$ cat config.mk
export PLATFORM = asap7
export DESIGN_NAME = shift_deser32
export DESIGN_NICKNAME = d
export VERILOG_FILES = /design/src/rtl/shift_deser32_pkg.sv /design/src/rtl/shift_deser32_sipo.sv /design/src/rtl/shift_deser32.sv
export VERILOG_INCLUDE_DIRS = /design/src /design/src/rtl
export SDC_FILE = /design/constraint.sdc
export NUM_CORES = 1
export LEC_CHECK = 0
export ABC_CLOCK_PERIOD_IN_PS = 229
export BUFFER_PORTS_ARGS = -buffer_cell BUFx2_ASAP7_75t_R
export CAP_MARGIN = 5
export CORE_MARGIN = 3
export CORE_UTILIZATION = 45
export CORNER = BC
export CTS_BUF_LIST = BUFx4_ASAP7_75t_R
export DETAILED_ROUTE_END_ITERATION = 8
export GPL_TIMING_DRIVEN = 1
export PLACE_DENSITY = 0.63
export RECOVER_POWER = 100
export SETUP_SLACK_MARGIN = 30.0
export SYNTH_ARGS = -nofsm -noshare
export SYNTH_HDL_FRONTEND = slang
export SYNTH_SLANG_ARGS = --single-unit
export TNS_END_PERCENT = 50
$ cat constraint.sdc
# times in ps, capacitances in fF
create_clock -name clk -period 229 [get_ports clk]
set_input_delay 0 -clock clk [delete_from_list [all_inputs] [get_ports clk]]
set_output_delay 0 -clock clk [all_outputs]
set_load 2 [all_outputs]
$ cat src/rtl/shift_deser_defs.vh
// State encodings shared by the deserializer package and anything decoding its state.
`ifndef SHIFT_DESER_DEFS_VH
`define SHIFT_DESER_DEFS_VH

`define S_IDLE  1'b0
`define S_SHIFT 1'b1

`endif

$ cat src/rtl/shift_deser32_pkg.sv
// Shared types and helpers for the LSB-first serial-to-parallel receiver.
`include "shift_deser_defs.vh"

package shift_deser32_pkg;

    typedef enum logic {
        ST_IDLE  = `S_IDLE,
        ST_SHIFT = `S_SHIFT
    } state_e;

    localparam int DEFAULT_WIDTH = 32;

    // Exact compare so non-power-of-two widths never rely on counter wrap.
    function automatic logic is_last(input int cnt, input int width);
        return cnt == width - 1;
    endfunction

endpackage

$ cat src/rtl/shift_deser32_sipo.sv
// Right-shifting serial-in register: new bits enter at the MSB, one per enabled cycle.
// Latency 1 cycle per bit; synchronous clear has priority over enable.
module sipo_reg #(
    parameter int WIDTH = 32
) (
    input  logic             clk,
    input  logic             clr_i,
    input  logic             en_i,
    input  logic             s_i,
    output logic [WIDTH-1:0] q_o
);

    logic [WIDTH-1:0] sr_q;

    always_ff @(posedge clk) begin
        if (clr_i) begin
            sr_q <= '0;
        end else if (en_i) begin
            sr_q <= {s_i, sr_q[WIDTH-1:1]};
        end
    end

    assign q_o = sr_q;

endmodule

$ cat src/rtl/shift_deser32.sv
// LSB-first serial-to-parallel receiver; completed word appears 1 cycle after its last bit.
// Held word waits on p_ready while the next word shifts in; a word completing into a stalled buffer is dropped and flagged.
module shift_deser32 #(
    parameter  int WIDTH = 32,
    localparam int CNT_W = $clog2(WIDTH)
) (
    input  logic             clk,
    input  logic             rst,
    input  logic             bit_en,
    input  logic             start,
    input  logic             s_in,
    output logic [WIDTH-1:0] p_out,
    output logic             p_valid,
    input  logic             p_ready,
    output logic             busy,
    output logic             overrun,
    input  logic             clr_ovr
);

    import shift_deser32_pkg::*;

    state_e           state_q;
    logic [CNT_W-1:0] cnt_q;
    logic [WIDTH-1:0] sr;
    logic [WIDTH-1:0] word;
    logic             shift_en;
    logic             last_bit;
    logic             complete;
    logic             accept;
    logic             sr_lsb_unused;

    logic [WIDTH-1:0] p_out_q, p_out_d;
    logic             p_valid_q, p_valid_d;
    logic             ovr_q, ovr_d;

    assign shift_en = bit_en & (start | (state_q == ST_SHIFT));
    assign last_bit = is_last(int'(32'(cnt_q)), WIDTH);
    assign complete = bit_en & ~start & (state_q == ST_SHIFT) & last_bit;
    assign accept   = ~p_valid_q | p_ready;

    sipo_reg #(.WIDTH(WIDTH)) u_sipo (
        .clk   (clk),
        .clr_i (rst),
        .en_i  (shift_en),
        .s_i   (s_in),
        .q_o   (sr)
    );

    // The register's LSB is the bit shifted out as the final bit arrives.
    assign word          = {s_in, sr[WIDTH-1:1]};
    assign sr_lsb_unused = sr[0];

    always_ff @(posedge clk) begin
        if (rst) begin
            state_q <= ST_IDLE;
            cnt_q   <= '0;
        end else if (bit_en) begin
            case (state_q)
                ST_IDLE: begin
                    if (start) begin
                        state_q <= ST_SHIFT;
                        cnt_q   <= CNT_W'(1);
                    end
                end
                ST_SHIFT: begin
                    if (start) begin
                        cnt_q <= CNT_W'(1);
                    end else if (last_bit) begin
                        state_q <= ST_IDLE;
                        cnt_q   <= '0;
                    end else begin
                        cnt_q <= cnt_q + CNT_W'(1);
                    end
                end
                default: begin
                    state_q <= ST_IDLE;
                    cnt_q   <= '0;
                end
            endcase
        end
    end

    // A drop in the same cycle as clr_ovr leaves overrun set.
    always_comb begin
        p_out_d   = p_out_q;
        p_valid_d = p_valid_q;
        ovr_d     = clr_ovr ? 1'b0 : ovr_q;
        if (complete) begin
            if (accept) begin
                p_out_d   = word;
                p_valid_d = 1'b1;
            end else begin
                ovr_d = 1'b1;
            end
        end else if (p_valid_q & p_ready) begin
            p_valid_d = 1'b0;
        end
    end

    always_ff @(posedge clk) begin
        if (rst) begin
            p_out_q   <= '0;
            p_valid_q <= 1'b0;
            ovr_q     <= 1'b0;
        end else begin
            p_out_q   <= p_out_d;
            p_valid_q <= p_valid_d;
            ovr_q     <= ovr_d;
        end
    end

    assign p_out   = p_out_q;
    assign p_valid = p_valid_q;
    assign overrun = ovr_q;
    assign busy    = (state_q == ST_SHIFT);

endmodule

* Word level (Yosys, flattened, before mapping)
Cells that the tools add are included.
Storage, ports and cells: register bits 72, output and inout port bits 35
Operators by class: add/subtract/negate cells 1, eq/ne operators 3, mux-type cells 14, bitwise logic cells 10, reductions and logical operators 4
Operators with widths (number):
- 5-bit 2-to-1 mux | 3
- 5-bit case mux with 2 select lines | 1
- 1-bit 2-to-1 mux | 9
- 2-bit AND reduction | 3
- 5-bit by 1-bit adder with 5-bit output, second input constant | 1
- 1-bit AND | 5
- 5-bit by 1-bit == test with 1-bit output, second input constant | 1
- 1-bit inverter | 3
- 2-bit by 1-bit != test with 1-bit output, second input constant | 1
- 2-bit != test, second input constant | 1
- 1-bit OR | 2
- 1-bit case mux with 2 select lines | 1
- 2-bit nonzero test | 1

* Longest topological paths before layout
Gate-level depths: netlist (run 1).
word-level depth 6, gate-level depth with buffers 5, mapped depth without buffers 4

* Modules after synthesis
Synthesis (run 1) repeated with hierarchy kept, for this count alone.
Second synthesis, totals: cell total of the unflattened synthesis 329, area, all modules 45.985 um2
Modules (own cells, without submodules):
- shift_deser32 | instances 1, cells an instance 189, area an instance 27.104 um2
- sipo_reg | instances 1, cells an instance 140, area an instance 18.881 um2

* Least setup slack after synthesis (run 1)
OpenSTA, ideal clock, no wires.
path kind flip-flop to flip-flop, start point reg cnt_q[2], end point reg p_valid_q (netlist: p_valid), arrival time 165.4 ps, slack 48.6 ps, cell stages (with the launch flop) 6, buffers on the path 1, cell sequence DFFHQNx1 > OR3x1 > OR4x2 > NOR2x1 > BUFx3 > OA21x2
Between the ends: word-level cells in the longest chain between the ends 4, elaborated cells between the ends (all ways) 6, classes of those cells 2 x eq/ne; 1 x mux; 1 x bitwise; 2 x reduce/logical
Ends and longest elaborated chain:
- start, declared | line shift_deser32.sv:23 | logic [CNT_W-1:0] cnt_q;
- start signal, assigned | line shift_deser32.sv:72 | cnt_q <= cnt_q + CNT_W'(1);
- 5-bit by 1-bit == test with 1-bit output * | line shift_deser32_pkg.sv:15 | return cnt == width - 1;
- 1-bit AND * | line shift_deser32.sv:38 | assign complete = bit_en & ~start & (state_q == ST_SHIFT) & last_bit;
- 2-bit by 1-bit != test with 1-bit output (no source line) or 2-bit nonzero test (tied branches)
- 2-bit AND reduction (no source line)
- end signal, assigned | line shift_deser32.sv:107 | p_valid_q <= p_valid_d;
- end, declared | line shift_deser32.sv:33 | logic p_valid_q, p_valid_d;
Mark *: on every way between the ends. The rest lies on a longest branch, timed or not. A chain may end at the register's enable or synchronous reset.

* Worst setup path after layout (run 1)
start point reg cnt_q[4], end point reg p_out_q[19] (netlist: p_out[19])
Between the ends: word-level cells in the longest chain between the ends 3
Ends and longest elaborated chain:
- 5-bit by 1-bit == test with 1-bit output | line shift_deser32_pkg.sv:15
- 1-bit AND | line shift_deser32.sv:38
- 2-bit AND reduction (no source line)
- end signal, assigned | line shift_deser32.sv:106 | p_out_q <= p_out_d;
- end, declared | line shift_deser32.sv:32 | logic [WIDTH-1:0] p_out_q, p_out_d;
No other way between the ends.

==> results of run 1 <==
## timing repair
item                       in CTS  in global routing
pin swaps                       0                  1
hold endpoints to repair       19                  0
setup buffers                   1                  6
setup endpoints to repair      21                 26
hold buffers                   20                  0
gates resized for setup         1                  0
## cells in the mapped netlist (all sizes together)
cell type,n
NAND2,31
AND3,2
OR3,5
AOI21,3
OAI21,3
NOR2,4
OR5,1
AND2,33
OA21,2
BUF,23
XNOR2,1
OR4,1
AO22,1
OA211,33
DFFHQN,71
AOI221,32
OR2,3
INV,55
AO21,1
## worst paths after layout
kind                            end  depth (start not counted)                  start  slack (ps)
max          p_out[19]$_SDFFE_PP0P_                          5  cnt_q[4]$_SDFFE_PP0P_          30
min            p_valid$_SDFFE_PP0P_                          5                p_ready           5
max reg2reg  p_out[19]$_SDFFE_PP0P_                          5  cnt_q[4]$_SDFFE_PP0P_          30
min reg2reg   cnt_q[4]$_SDFFE_PP0P_                          1  cnt_q[4]$_SDFFE_PP0P_          38
## stage by stage
step            util  instance area, um2  std cells
5_1_grt        0.548                50.9        443
3_3_place_gp   0.513                47.6        400
2_1_floorplan      -                43.8        305
3_5_place_dp   0.513                47.6        400
6_report       0.548                50.9        443
4_1_cts        0.546                50.7        437
## report_power, final
group | switching, mW | internal [mW]
Sequential | 0.0135 | 0.488
Combinational | 0.0446 | 0.0492
Clock | 0.163 | 0.131
## per-layer routing
layer	up-vias	wire, um	track usage	part of all wire
M4	27	84	0.0242	0.11
M1	1151	-	-	-
M7	-	0	0	0
M3	112	364	0.0691	0.46
M6	0	0	0	0
M5	0	19	0.00814	0.024
M2	1548	331	0.0860	0.41
## layout make-up
class	count	share of cell area
well taps	70	0.0401
repair buffers	75	0.109
inverters	55	0.0472
flip-flops and latches	71	0.407
clock buffers	12	0.0240
clock inverters	4	0.00515
multi-input cells	156	0.368
## sequential cells by signal, summed over array words and instances (netlist names)
name / flops
p_out: 32
u_sipo.q_o: 31
cnt_q: 5
busy: 1
overrun: 1
p_valid: 1
## critical path: cells and delay by family (launching register included)
| kind | cells | cell delay (ps) |
|---|---|---|
| buffers and inverters | 1 | 34 |
| AO/OA/AOI/OAI | 1 | 17 |
| AND/OR/NAND/NOR | 3 | 88 |
| flip-flops | 1 | 42 |
## kinds of logic (layout without fill, tap and decap cells)
logic type,count (synthesis),after routing,synth area share
xor+xnor,1,1,0.00366
flops,71,71,0.472
compound gates,75,75,0.262
simple gates,80,80,0.162
buf+inv,78,146,0.0991
==> key figures, run 1 <==
Status
  – Status: completed

CTS
  – Root Buffer: BUFx4
  – Clock Latency Late Sink: 46 ps
  – CTS buffer count: 9
  – CTS clk-pin slew, worst paths: 16 ps
  – Sink Count: 71
  – CTS tree: built
  – Clock tree buffer depth: 2
  – # H-tree levels: 3

Global routing
  – GR Util All Layers: 0.0383
  – Vias in the first global route: 2507
  – Largest net degree at the start of global routing: 36
  – Total grt overflow: 0
  – First-pass GRT wire length: 1.24 mm

Timing
  – Fmax: 5020 MHz
  – Clk_skew: 2.76 ps
  – Final Hold Viols: 0
  – RSZ-0062 raised after global routing: no
  – Final worst setup slack: 29.6 ps
  – Fin Hold WS: 4.83 ps
  – Final setup vio count: 0
  – Setup TNS: 0 ps
  – Worst Max-Slew Pin Slew: 138 ps
  – Period minus WS final: 199 ps
  – Slew Limit Fails: 0
  – Fin crit share: 0.871
  – Rel. slew slack: 0.568

Routing
  – Via count: 2838
  – DR iter-0 viols: 52
  – DR WL/cell: 1.81 um
  – Routed Antenna Nets: 0
  – DRT Wirelength: 800 um
  – Post-DR vias/cell: 6.41
  – DRC viols: 0
  – Pre-Repair DR Iteration Count: 4

Setup path
  – Startpoint Class: register
  – Crit end category: register
  – WP data arrival: 232 ps
  – CP Class: reg2reg
  – Crit Path Max Fanout: 16
  – Worst path most repeated cell: OR3x1
  – WP data required: 262 ps
  – CP cell instances: OR3x1 -> OR4x2 -> OR3x1 -> BUFx2 -> AOI221x1
  – Max stage delay cell, worst path: DFFHQNx1
  – Crit-path max cell delay: 42 ps

Synthesis
  – Syn Inst Count: 305
  – Syn_nets: 312
  – Seq cells post-synth: 71
  – Yosys top cell area share: 0.472
  – Area leader, netlist: DFFHQNx1
  – Synth area leaders: DFFHQNx1, AOI221x1, OA211x2, AND2x2, NAND2x1
  – Synth Cell Area: 43.8 um2
  – Synth cell types: 23
  – Sequential area share after synthesis: 0.472
  – Ys Warns: 1
  – Syn_area_per_cell: 0.144 um2

Placed design
  – Placement Setup Slack: 31.6 ps
  – RePlAce Congestion: 0.506
  – Port Buffers: 41
  – HPWL Detailed: 520 um

Power
  – Total chip power: 0.889 mW
  – Leakage: 30.8 nW
  – Worst vdd ir: 0.00634 V
  – PwrDens: 17500 mW/mm2

Die
  – Die height: 15.9 um
  – Die Area: 252 um2
  – Core area: 92.9 um2
  – Floorplan row count: 35
  – Top Ports: 42
  – Chip width: 15.9 um
  – Initial core utilization: 0.472

Cells and area
  – Filler instances: 489
  – Synthesis-to-finish area growth: 16.2%
  – Final-stage net count: 375
  – Most frequent cells in the layout: DFFHQNx1, BUFx2, INVx1, AND2x2, OA211x2
  – Share of post-route cells with drive strength above 1: 0.442
  – Multi-input gate area: 18.8 um2
  – N_diodes: 0
  – Sequential Area: 20.7 um2

Worst hold path
  – Hold crit path type: in2reg

Job
  – Max-cap violation count: 0
(Power assumes the default switching activity.)
==> run 2: changes to the inputs <==
CORE_UTILIZATION = 40   (was 45)
PLACE_DENSITY = 0.58   (was 0.63)
==> key figures, run 2 (synthesized netlist as in run 1, its figures left out) <==
Global routing
  – First-pass GRT wire length: 1.28 mm (was 1.24 mm)
  – Largest net degree at the start of global routing: 35 (was 36)
  – Vias in the first global route: 2541 (was 2507)
  – GR Util All Layers: 0.0362 (was 0.0383)
  – Total grt overflow: 0 (unchanged)

CTS
  – Root Buffer: BUFx4 (unchanged)
  – CTS buffer count: 9 (unchanged)
  – # H-tree levels: 3 (unchanged)
  – CTS clk-pin slew, worst paths: 19 ps (was 16 ps)
  – CTS tree: built (unchanged)
  – Clock tree buffer depth: 2 (unchanged)
  – Sink Count: 71 (unchanged)
  – Clock Latency Late Sink: 47 ps (was 46 ps)

Power
  – Leakage: 30.3 nW (was 30.8 nW)
  – Cell-internal power: 0.643 mW (was 0.668 mW)
  – Reg power frac: 0.571 (was 0.564)
  – Worst vdd ir: 0.00471 V (was 0.00634 V)
  – Sw Share: 0.267 (was 0.249)
  – Combinational share of power: 0.104 (was 0.106)
  – PwrDens: 17400 mW/mm2 (was 17500 mW/mm2)
  – Clock share of power: 0.325 (was 0.331)
  – P_sw: 0.234 mW (was 0.221 mW)

Die
  – Top Ports: 42 (unchanged)
  – Die Area: 271 um2 (was 252 um2)
  – Chip width: 16.5 um (was 15.9 um)
  – Initial core utilization: 0.421 (was 0.472)
  – Core area: 104 um2 (was 92.9 um2)
  – Floorplan row count: 37 (was 35)
  – Die height: 16.5 um (was 15.9 um)

Setup path
  – Crit-path max cell delay: 47 ps (was 42 ps)
  – WP data required: 262 ps (about the same)
  – CP bufs+invs: 1 (unchanged)
  – Crit end category: register (unchanged)
  – Startpoint Class: register (unchanged)
  – Crit Path Max Fanout: 32 (was 16)
  – Max stage delay cell, worst path: DFFHQNx1 (unchanged)
  – CP cell instances: OR3x1 -> OR4x2 -> OR3x2 -> BUFx12f -> AOI221x1 (was OR3x1 -> OR4x2 -> OR3x1 -> BUFx2 -> AOI221x1)
  – WP data arrival: 229 ps (was 232 ps)
  – CP Class: reg2reg (unchanged)
  – Top cell family by delay on the critical path: simple AND/OR/NAND/NOR gates (unchanged)

Routing
  – Pre-Repair DR Iteration Count: 3 (was 4)
  – DR iter-0 viols: 68 (was 52)
  – Post-DR vias/cell: 6.13 (was 6.41)
  – DRC viols: 0 (unchanged)
  – DRT Wirelength: 789 um (was 800 um)
  – Via count: 2684 (was 2838)
  – DR WL/cell: 1.80 um (was 1.81 um)
  – Routed Antenna Nets: 0 (unchanged)

Timing
  – Rel. slew slack: 0.577 (was 0.568)
  – Final setup vio count: 0 (unchanged)
  – Fmax: 5120 MHz (was 5020 MHz)
  – Fin crit share: 0.854 (was 0.871)
  – Final worst setup slack: 33.5 ps (was 29.6 ps)
  – RSZ-0062 raised after global routing: no (unchanged)
  – Setup TNS: 0 ps (unchanged)
  – Worst Max-Slew Pin Slew: 135 ps (was 138 ps)
  – Clk_skew: 3.32 ps (was 2.76 ps)
  – Slew Limit Fails: 0 (unchanged)
  – Final Hold Viols: 0 (unchanged)
  – Period minus WS final: 195 ps (was 199 ps)

Cells and area
  – Filler instances: 556 (was 489)
  – Most common cell after layout, fill and taps aside: DFFHQNx1
  – Sequential Area: 20.7 um2 (unchanged)
  – Max reg flops: 32 (unchanged)
  – N_diodes: 0 (unchanged)
  – Synthesis-to-finish area growth: 15.2% (was 16.2%)
  – Multi-input gate area: 18.8 um2 (about the same)
  – Final-stage net count: 366 (was 375)
  – Most frequent cells in the layout: DFFHQNx1, BUFx2, INVx1, AND2x2, OA211x2 (unchanged)
  – Share of post-route cells with drive strength above 1: 0.431 (was 0.442)

Worst hold path
  – Hold crit path type: in2reg (unchanged)

Placed design
  – HPWL Detailed: 530 um (was 520 um)
  – RePlAce Congestion: 0.503 (was 0.506)
  – Placement Setup Slack: 40.8 ps (was 31.6 ps)
  – Port Buffers: 41 (unchanged)

Job
  – Max-cap violation count: 0 (unchanged)

Status
  – Status: completed (unchanged)
-- run 2: cell types whose count changed in the layout (fill, tap and decap cells not counted) --
cell / previous run / this run
BUFx4: 12 / 9
OR3x2: 0 / 1
INVx2: 3 / 2
INVx3: 0 / 4
BUFx3: 4 / 2
BUFx12f: 0 / 1
OR3x1: 4 / 3
BUFx2: 71 / 63
-- run 2: cell type report --
class,instances,area share
multi-input cells,156,0.372
well taps,74,0.0427
flip-flops and latches,71,0.410
repair buffers,66,0.0996
clock buffers,9,0.0182
clock inverters,7,0.00982
inverters,55,0.0476
-- run 2: through the flow --
stage	util	power [mW]	std cells	instance area, um2	hold slack (ps)
floorplan	-	0.595	305	43.8	7.25
global placement	0.458	0.604	403	47.7	20.0
detailed placement	0.458	0.605	403	47.7	20.4
CTS	0.485	0.882	438	50.5	0.00953
global route	0.485	0.901	438	50.5	0.148
finish	0.485	0.878	438	50.5	0.631
-- run 2: power groups by stage --
stage | sequential (mW) | combinational, mW | clock [mW]
CTS | 0.502 | 0.0924 | 0.288
finish | 0.501 | 0.0911 | 0.285
floorplan | 0.516 | 0.0784 | 0
detailed placement | 0.519 | 0.0857 | 0
global route | 0.502 | 0.0963 | 0.302
global placement | 0.519 | 0.0854 | 0
-- run 2: path summary, 6_finish.rpt --
check	from	end	slack, ps	cells after the start
setup / recovery	cnt_q[2]$_SDFFE_PP0P_	p_out[13]$_SDFFE_PP0P_	34	5
hold / removal	rst	overrun$_SDFF_PP0_	0.6	5
setup reg to reg	cnt_q[2]$_SDFFE_PP0P_	p_out[13]$_SDFFE_PP0P_	34	5
hold reg to reg	cnt_q[4]$_SDFFE_PP0P_	cnt_q[4]$_SDFFE_PP0P_	37	1
-- run 2: what timing repair did --
| action | in CTS | in global routing |
|---|---|---|
| setup buffers | 0 | 0 |
| hold endpoints to repair | 19 | 0 |
| hold buffers | 19 | 0 |
| gates resized for setup | 0 | 2 |
| setup endpoints to repair | 0 | 14 |
-- run 2: metal layers --
metal	GRT usage	routed length, um
M2	0.0824	345
M3	0.0629	341
M4	0.0206	77
M5	0.0120	25
M6	0	0
M7	0	0
-- run 2: tightest hold or removal path, stage by stage --
cell     delay [ps]
BUFx2            10
BUFx2            11
BUFx2            17
AOI21x1           7
BUFx2            13
==> run 3: changes to the inputs <==
PLACE_DENSITY = default   (was 0.58)
PLACE_DENSITY_LB_ADDON = 0.05   (was default)
RECOVER_POWER = default   (was 100)
==> key figures, run 3 (synthesized netlist as in run 1, its figures left out) <==
Timing
  – Period minus WS final: 210 ps (was 195 ps)
  – RSZ-0062 raised after global routing: no (unchanged)
  – Fin crit share: 0.918 (was 0.854)
  – Final Hold Viols: 0 (unchanged)
  – Setup TNS: 0 ps (unchanged)
  – Worst Max-Slew Pin Slew: 136 ps (was 135 ps)
  – Final setup vio count: 0 (unchanged)
  – Fmax: 4760 MHz (was 5120 MHz)
  – Slew Limit Fails: 0 (unchanged)
  – Rel. slew slack: 0.575 (was 0.577)
  – Clk_skew: 2.92 ps (was 3.32 ps)

Placed design
  – HPWL Detailed: 532 um (was 530 um)
  – Dpl cells: 403 (unchanged)
  – Port Buffers: 41 (unchanged)
  – RePlAce Congestion: 0.499 (was 0.503)

Cells and area
  – N_diodes: 0 (unchanged)
  – Final-stage net count: 365 (was 366)
  – Filler instances: 571 (was 556)
  – Most common cell after layout, fill and taps aside: DFFHQNx1 (unchanged)
  – Multi-input gate area: 18.8 um2 (unchanged)
  – Share of post-route cells with drive strength above 1: 0.430 (was 0.431)
  – Core Util, Final: 0.485 (about the same)
  – Synthesis-to-finish area growth: 15.3% (was 15.2%)
  – Sequential Area: 20.7 um2 (unchanged)
  – Most frequent cells in the layout: DFFHQNx1, BUFx2, INVx1, AND2x2, OA211x2 (unchanged)
  – Post-route insts no fill: 437 (was 438)
  – Max reg flops: 32 (unchanged)

CTS
  – # H-tree levels: 3 (unchanged)
  – Clock tree buffer depth: 2 (unchanged)
  – CTS clk-pin slew, worst paths: 17 ps (was 19 ps)
  – Root Buffer: BUFx4 (unchanged)
  – CTS tree: built (unchanged)
  – CTS buffer count: 9 (unchanged)
  – Clock Latency Late Sink: 46 ps (was 47 ps)
  – Setup bufs post-CTS: 0 (unchanged)
  – Sink Count: 71 (unchanged)

Setup path
  – Crit-path max cell delay: 46 ps (was 47 ps)
  – Crit Path Max Fanout: 32 (unchanged)
  – CP bufs+invs: 1 (unchanged)
  – WP data arrival: 243 ps (was 229 ps)
  – CP cell instances: OR3x1 -> OR4x2 -> OR3x2 -> BUFx12f -> AOI221x1 (unchanged)
  – Crit end category: register (unchanged)
  – WP data required: 262 ps (about the same)
  – Top cell family by delay on the critical path: simple AND/OR/NAND/NOR gates (unchanged)
  – Max stage delay cell, worst path: DFFHQNx1 (unchanged)
  – WP depth: 5 (unchanged)
  – CP Class: reg2reg (unchanged)
  – Worst R2R Path Depth: 5 (unchanged)
  – Startpoint Class: register (unchanged)

Global routing
  – Total grt overflow: 0 (unchanged)
  – Largest net degree at the start of global routing: 35 (unchanged)
  – GR Util All Layers: 0.0381 (was 0.0362)
  – First-pass GRT wire length: 1.32 mm (was 1.28 mm)
  – Vias in the first global route: 2595 (was 2541)

Routing
  – Routed Antenna Nets: 0 (unchanged)
  – M4 Routed Length: 74 um (was 77 um)
  – DR WL/cell: 1.89 um (was 1.80 um)
  – M2 wire length: 364 um (was 345 um)
  – Via count: 2747 (was 2684)
  – Pre-Repair DR Iteration Count: 3 (unchanged)
  – DRT Wirelength: 827 um (was 789 um)
  – DRC viols: 0 (unchanged)
  – DR iter-0 viols: 54 (was 68)
  – Post-DR vias/cell: 6.29 (was 6.13)
  – Wire length on M3: 359 um (was 341 um)

Worst hold path
  – Worst Hold Depth: 5 (unchanged)
  – Hold crit path type: in2reg (unchanged)

Power
  – Leakage: 30.4 nW (was 30.3 nW)
  – PwrDens: 17400 mW/mm2 (about the same)
  – Combinational share of power: 0.104 (about the same)
  – Reg power frac: 0.570 (was 0.571)
  – Sw Share: 0.253 (was 0.267)
  – Clock share of power: 0.326 (was 0.325)
  – P_sw: 0.223 mW (was 0.234 mW)
  – Worst vdd ir: 0.00418 V (was 0.00471 V)
  – Cell-internal power: 0.657 mW (was 0.643 mW)

Die
  – Core area: 104 um2 (unchanged)
  – Top Ports: 42 (unchanged)
  – Die height: 16.5 um (unchanged)
  – Chip width: 16.5 um (unchanged)
  – Initial core utilization: 0.421 (unchanged)
  – Die Area: 271 um2 (unchanged)
  – Floorplan row count: 37 (unchanged)

Job
  – Max-cap violation count: 0 (unchanged)

Status
  – Status: completed (unchanged)
[run 3: changes by cell type in the layout (fill, tap and decap cells not counted)]
cell    before  now
BUFx4        9   11
INVx2        2    4
BUFx2       63   59
BUFx6f       0    1
INVx3        4    1
INVx4        1    0
BUFx3        2    4
[run 3: metal layers]
metal	track usage	share of wire	vias to the layer above
M1	-	-	1131
M2	0.0844	0.44	1497
M3	0.0678	0.43	87
M4	0.0198	0.089	32
M5	0.0148	0.034	0
M6	0	0	0
M7	0	0	-
[run 3: worst reg2reg max path: stages (launching register included)]
cell      delay (ps)
DFFHQNx1          46
OR3x1             24
OR4x2             38
OR3x2             30
BUFx12f           16
AOI221x1          43
[run 3: worst paths after layout]
kind,start,end,slack (ps)
worst max-delay path,cnt_q[2]$_SDFFE_PP0P_,p_out[22]$_SDFFE_PP0P_,19
worst min-delay path,start,cnt_q[1]$_SDFFE_PP0P_,3
worst max register to register,cnt_q[2]$_SDFFE_PP0P_,p_out[22]$_SDFFE_PP0P_,19
worst min register to register,p_out[13]$_SDFFE_PP0P_,p_out[13]$_SDFFE_PP0P_,42
[run 3: power by group through the flow]
stage          logic [mW]  clock network [mW]  registers (mW)
2_1_floorplan      0.0784                   0           0.516
3_3_place_gp       0.0853                   0           0.519
3_5_place_dp       0.0855                   0           0.519
4_1_cts            0.0917               0.293           0.502
5_1_grt            0.0962               0.307           0.502
6_report           0.0913               0.287           0.502
[run 3: timing repair]
| item | CTS | global route |
|---|---|---|
| setup endpoints to repair | 0 | 23 |
| hold buffers | 18 | 0 |
| hold endpoints to repair | 10 | 0 |
| gates resized for setup | 0 | 2 |
[run 3: cell type report]
type	count	share of cell area
inverter	55	0.0476
clock buffer	11	0.0222
sequential	71	0.410
clock inverter	5	0.00606
multi-input combinational	156	0.372
timing repair buffer	65	0.100
tap	74	0.0427
[run 3: per-stage QoR]
step	instance area [um2]	power [mW]	worst slack [ps]	hold slack, ps
6_report	50.5	0.880	18.9	2.68
3_5_place_dp	47.7	0.604	40.9	20.0
4_1_cts	50.4	0.887	34.5	1.51
5_1_grt	50.5	0.906	30.2	2.52
3_3_place_gp	47.7	0.604	41.3	20.1
2_1_floorplan	43.8	0.595	48.6	7.25
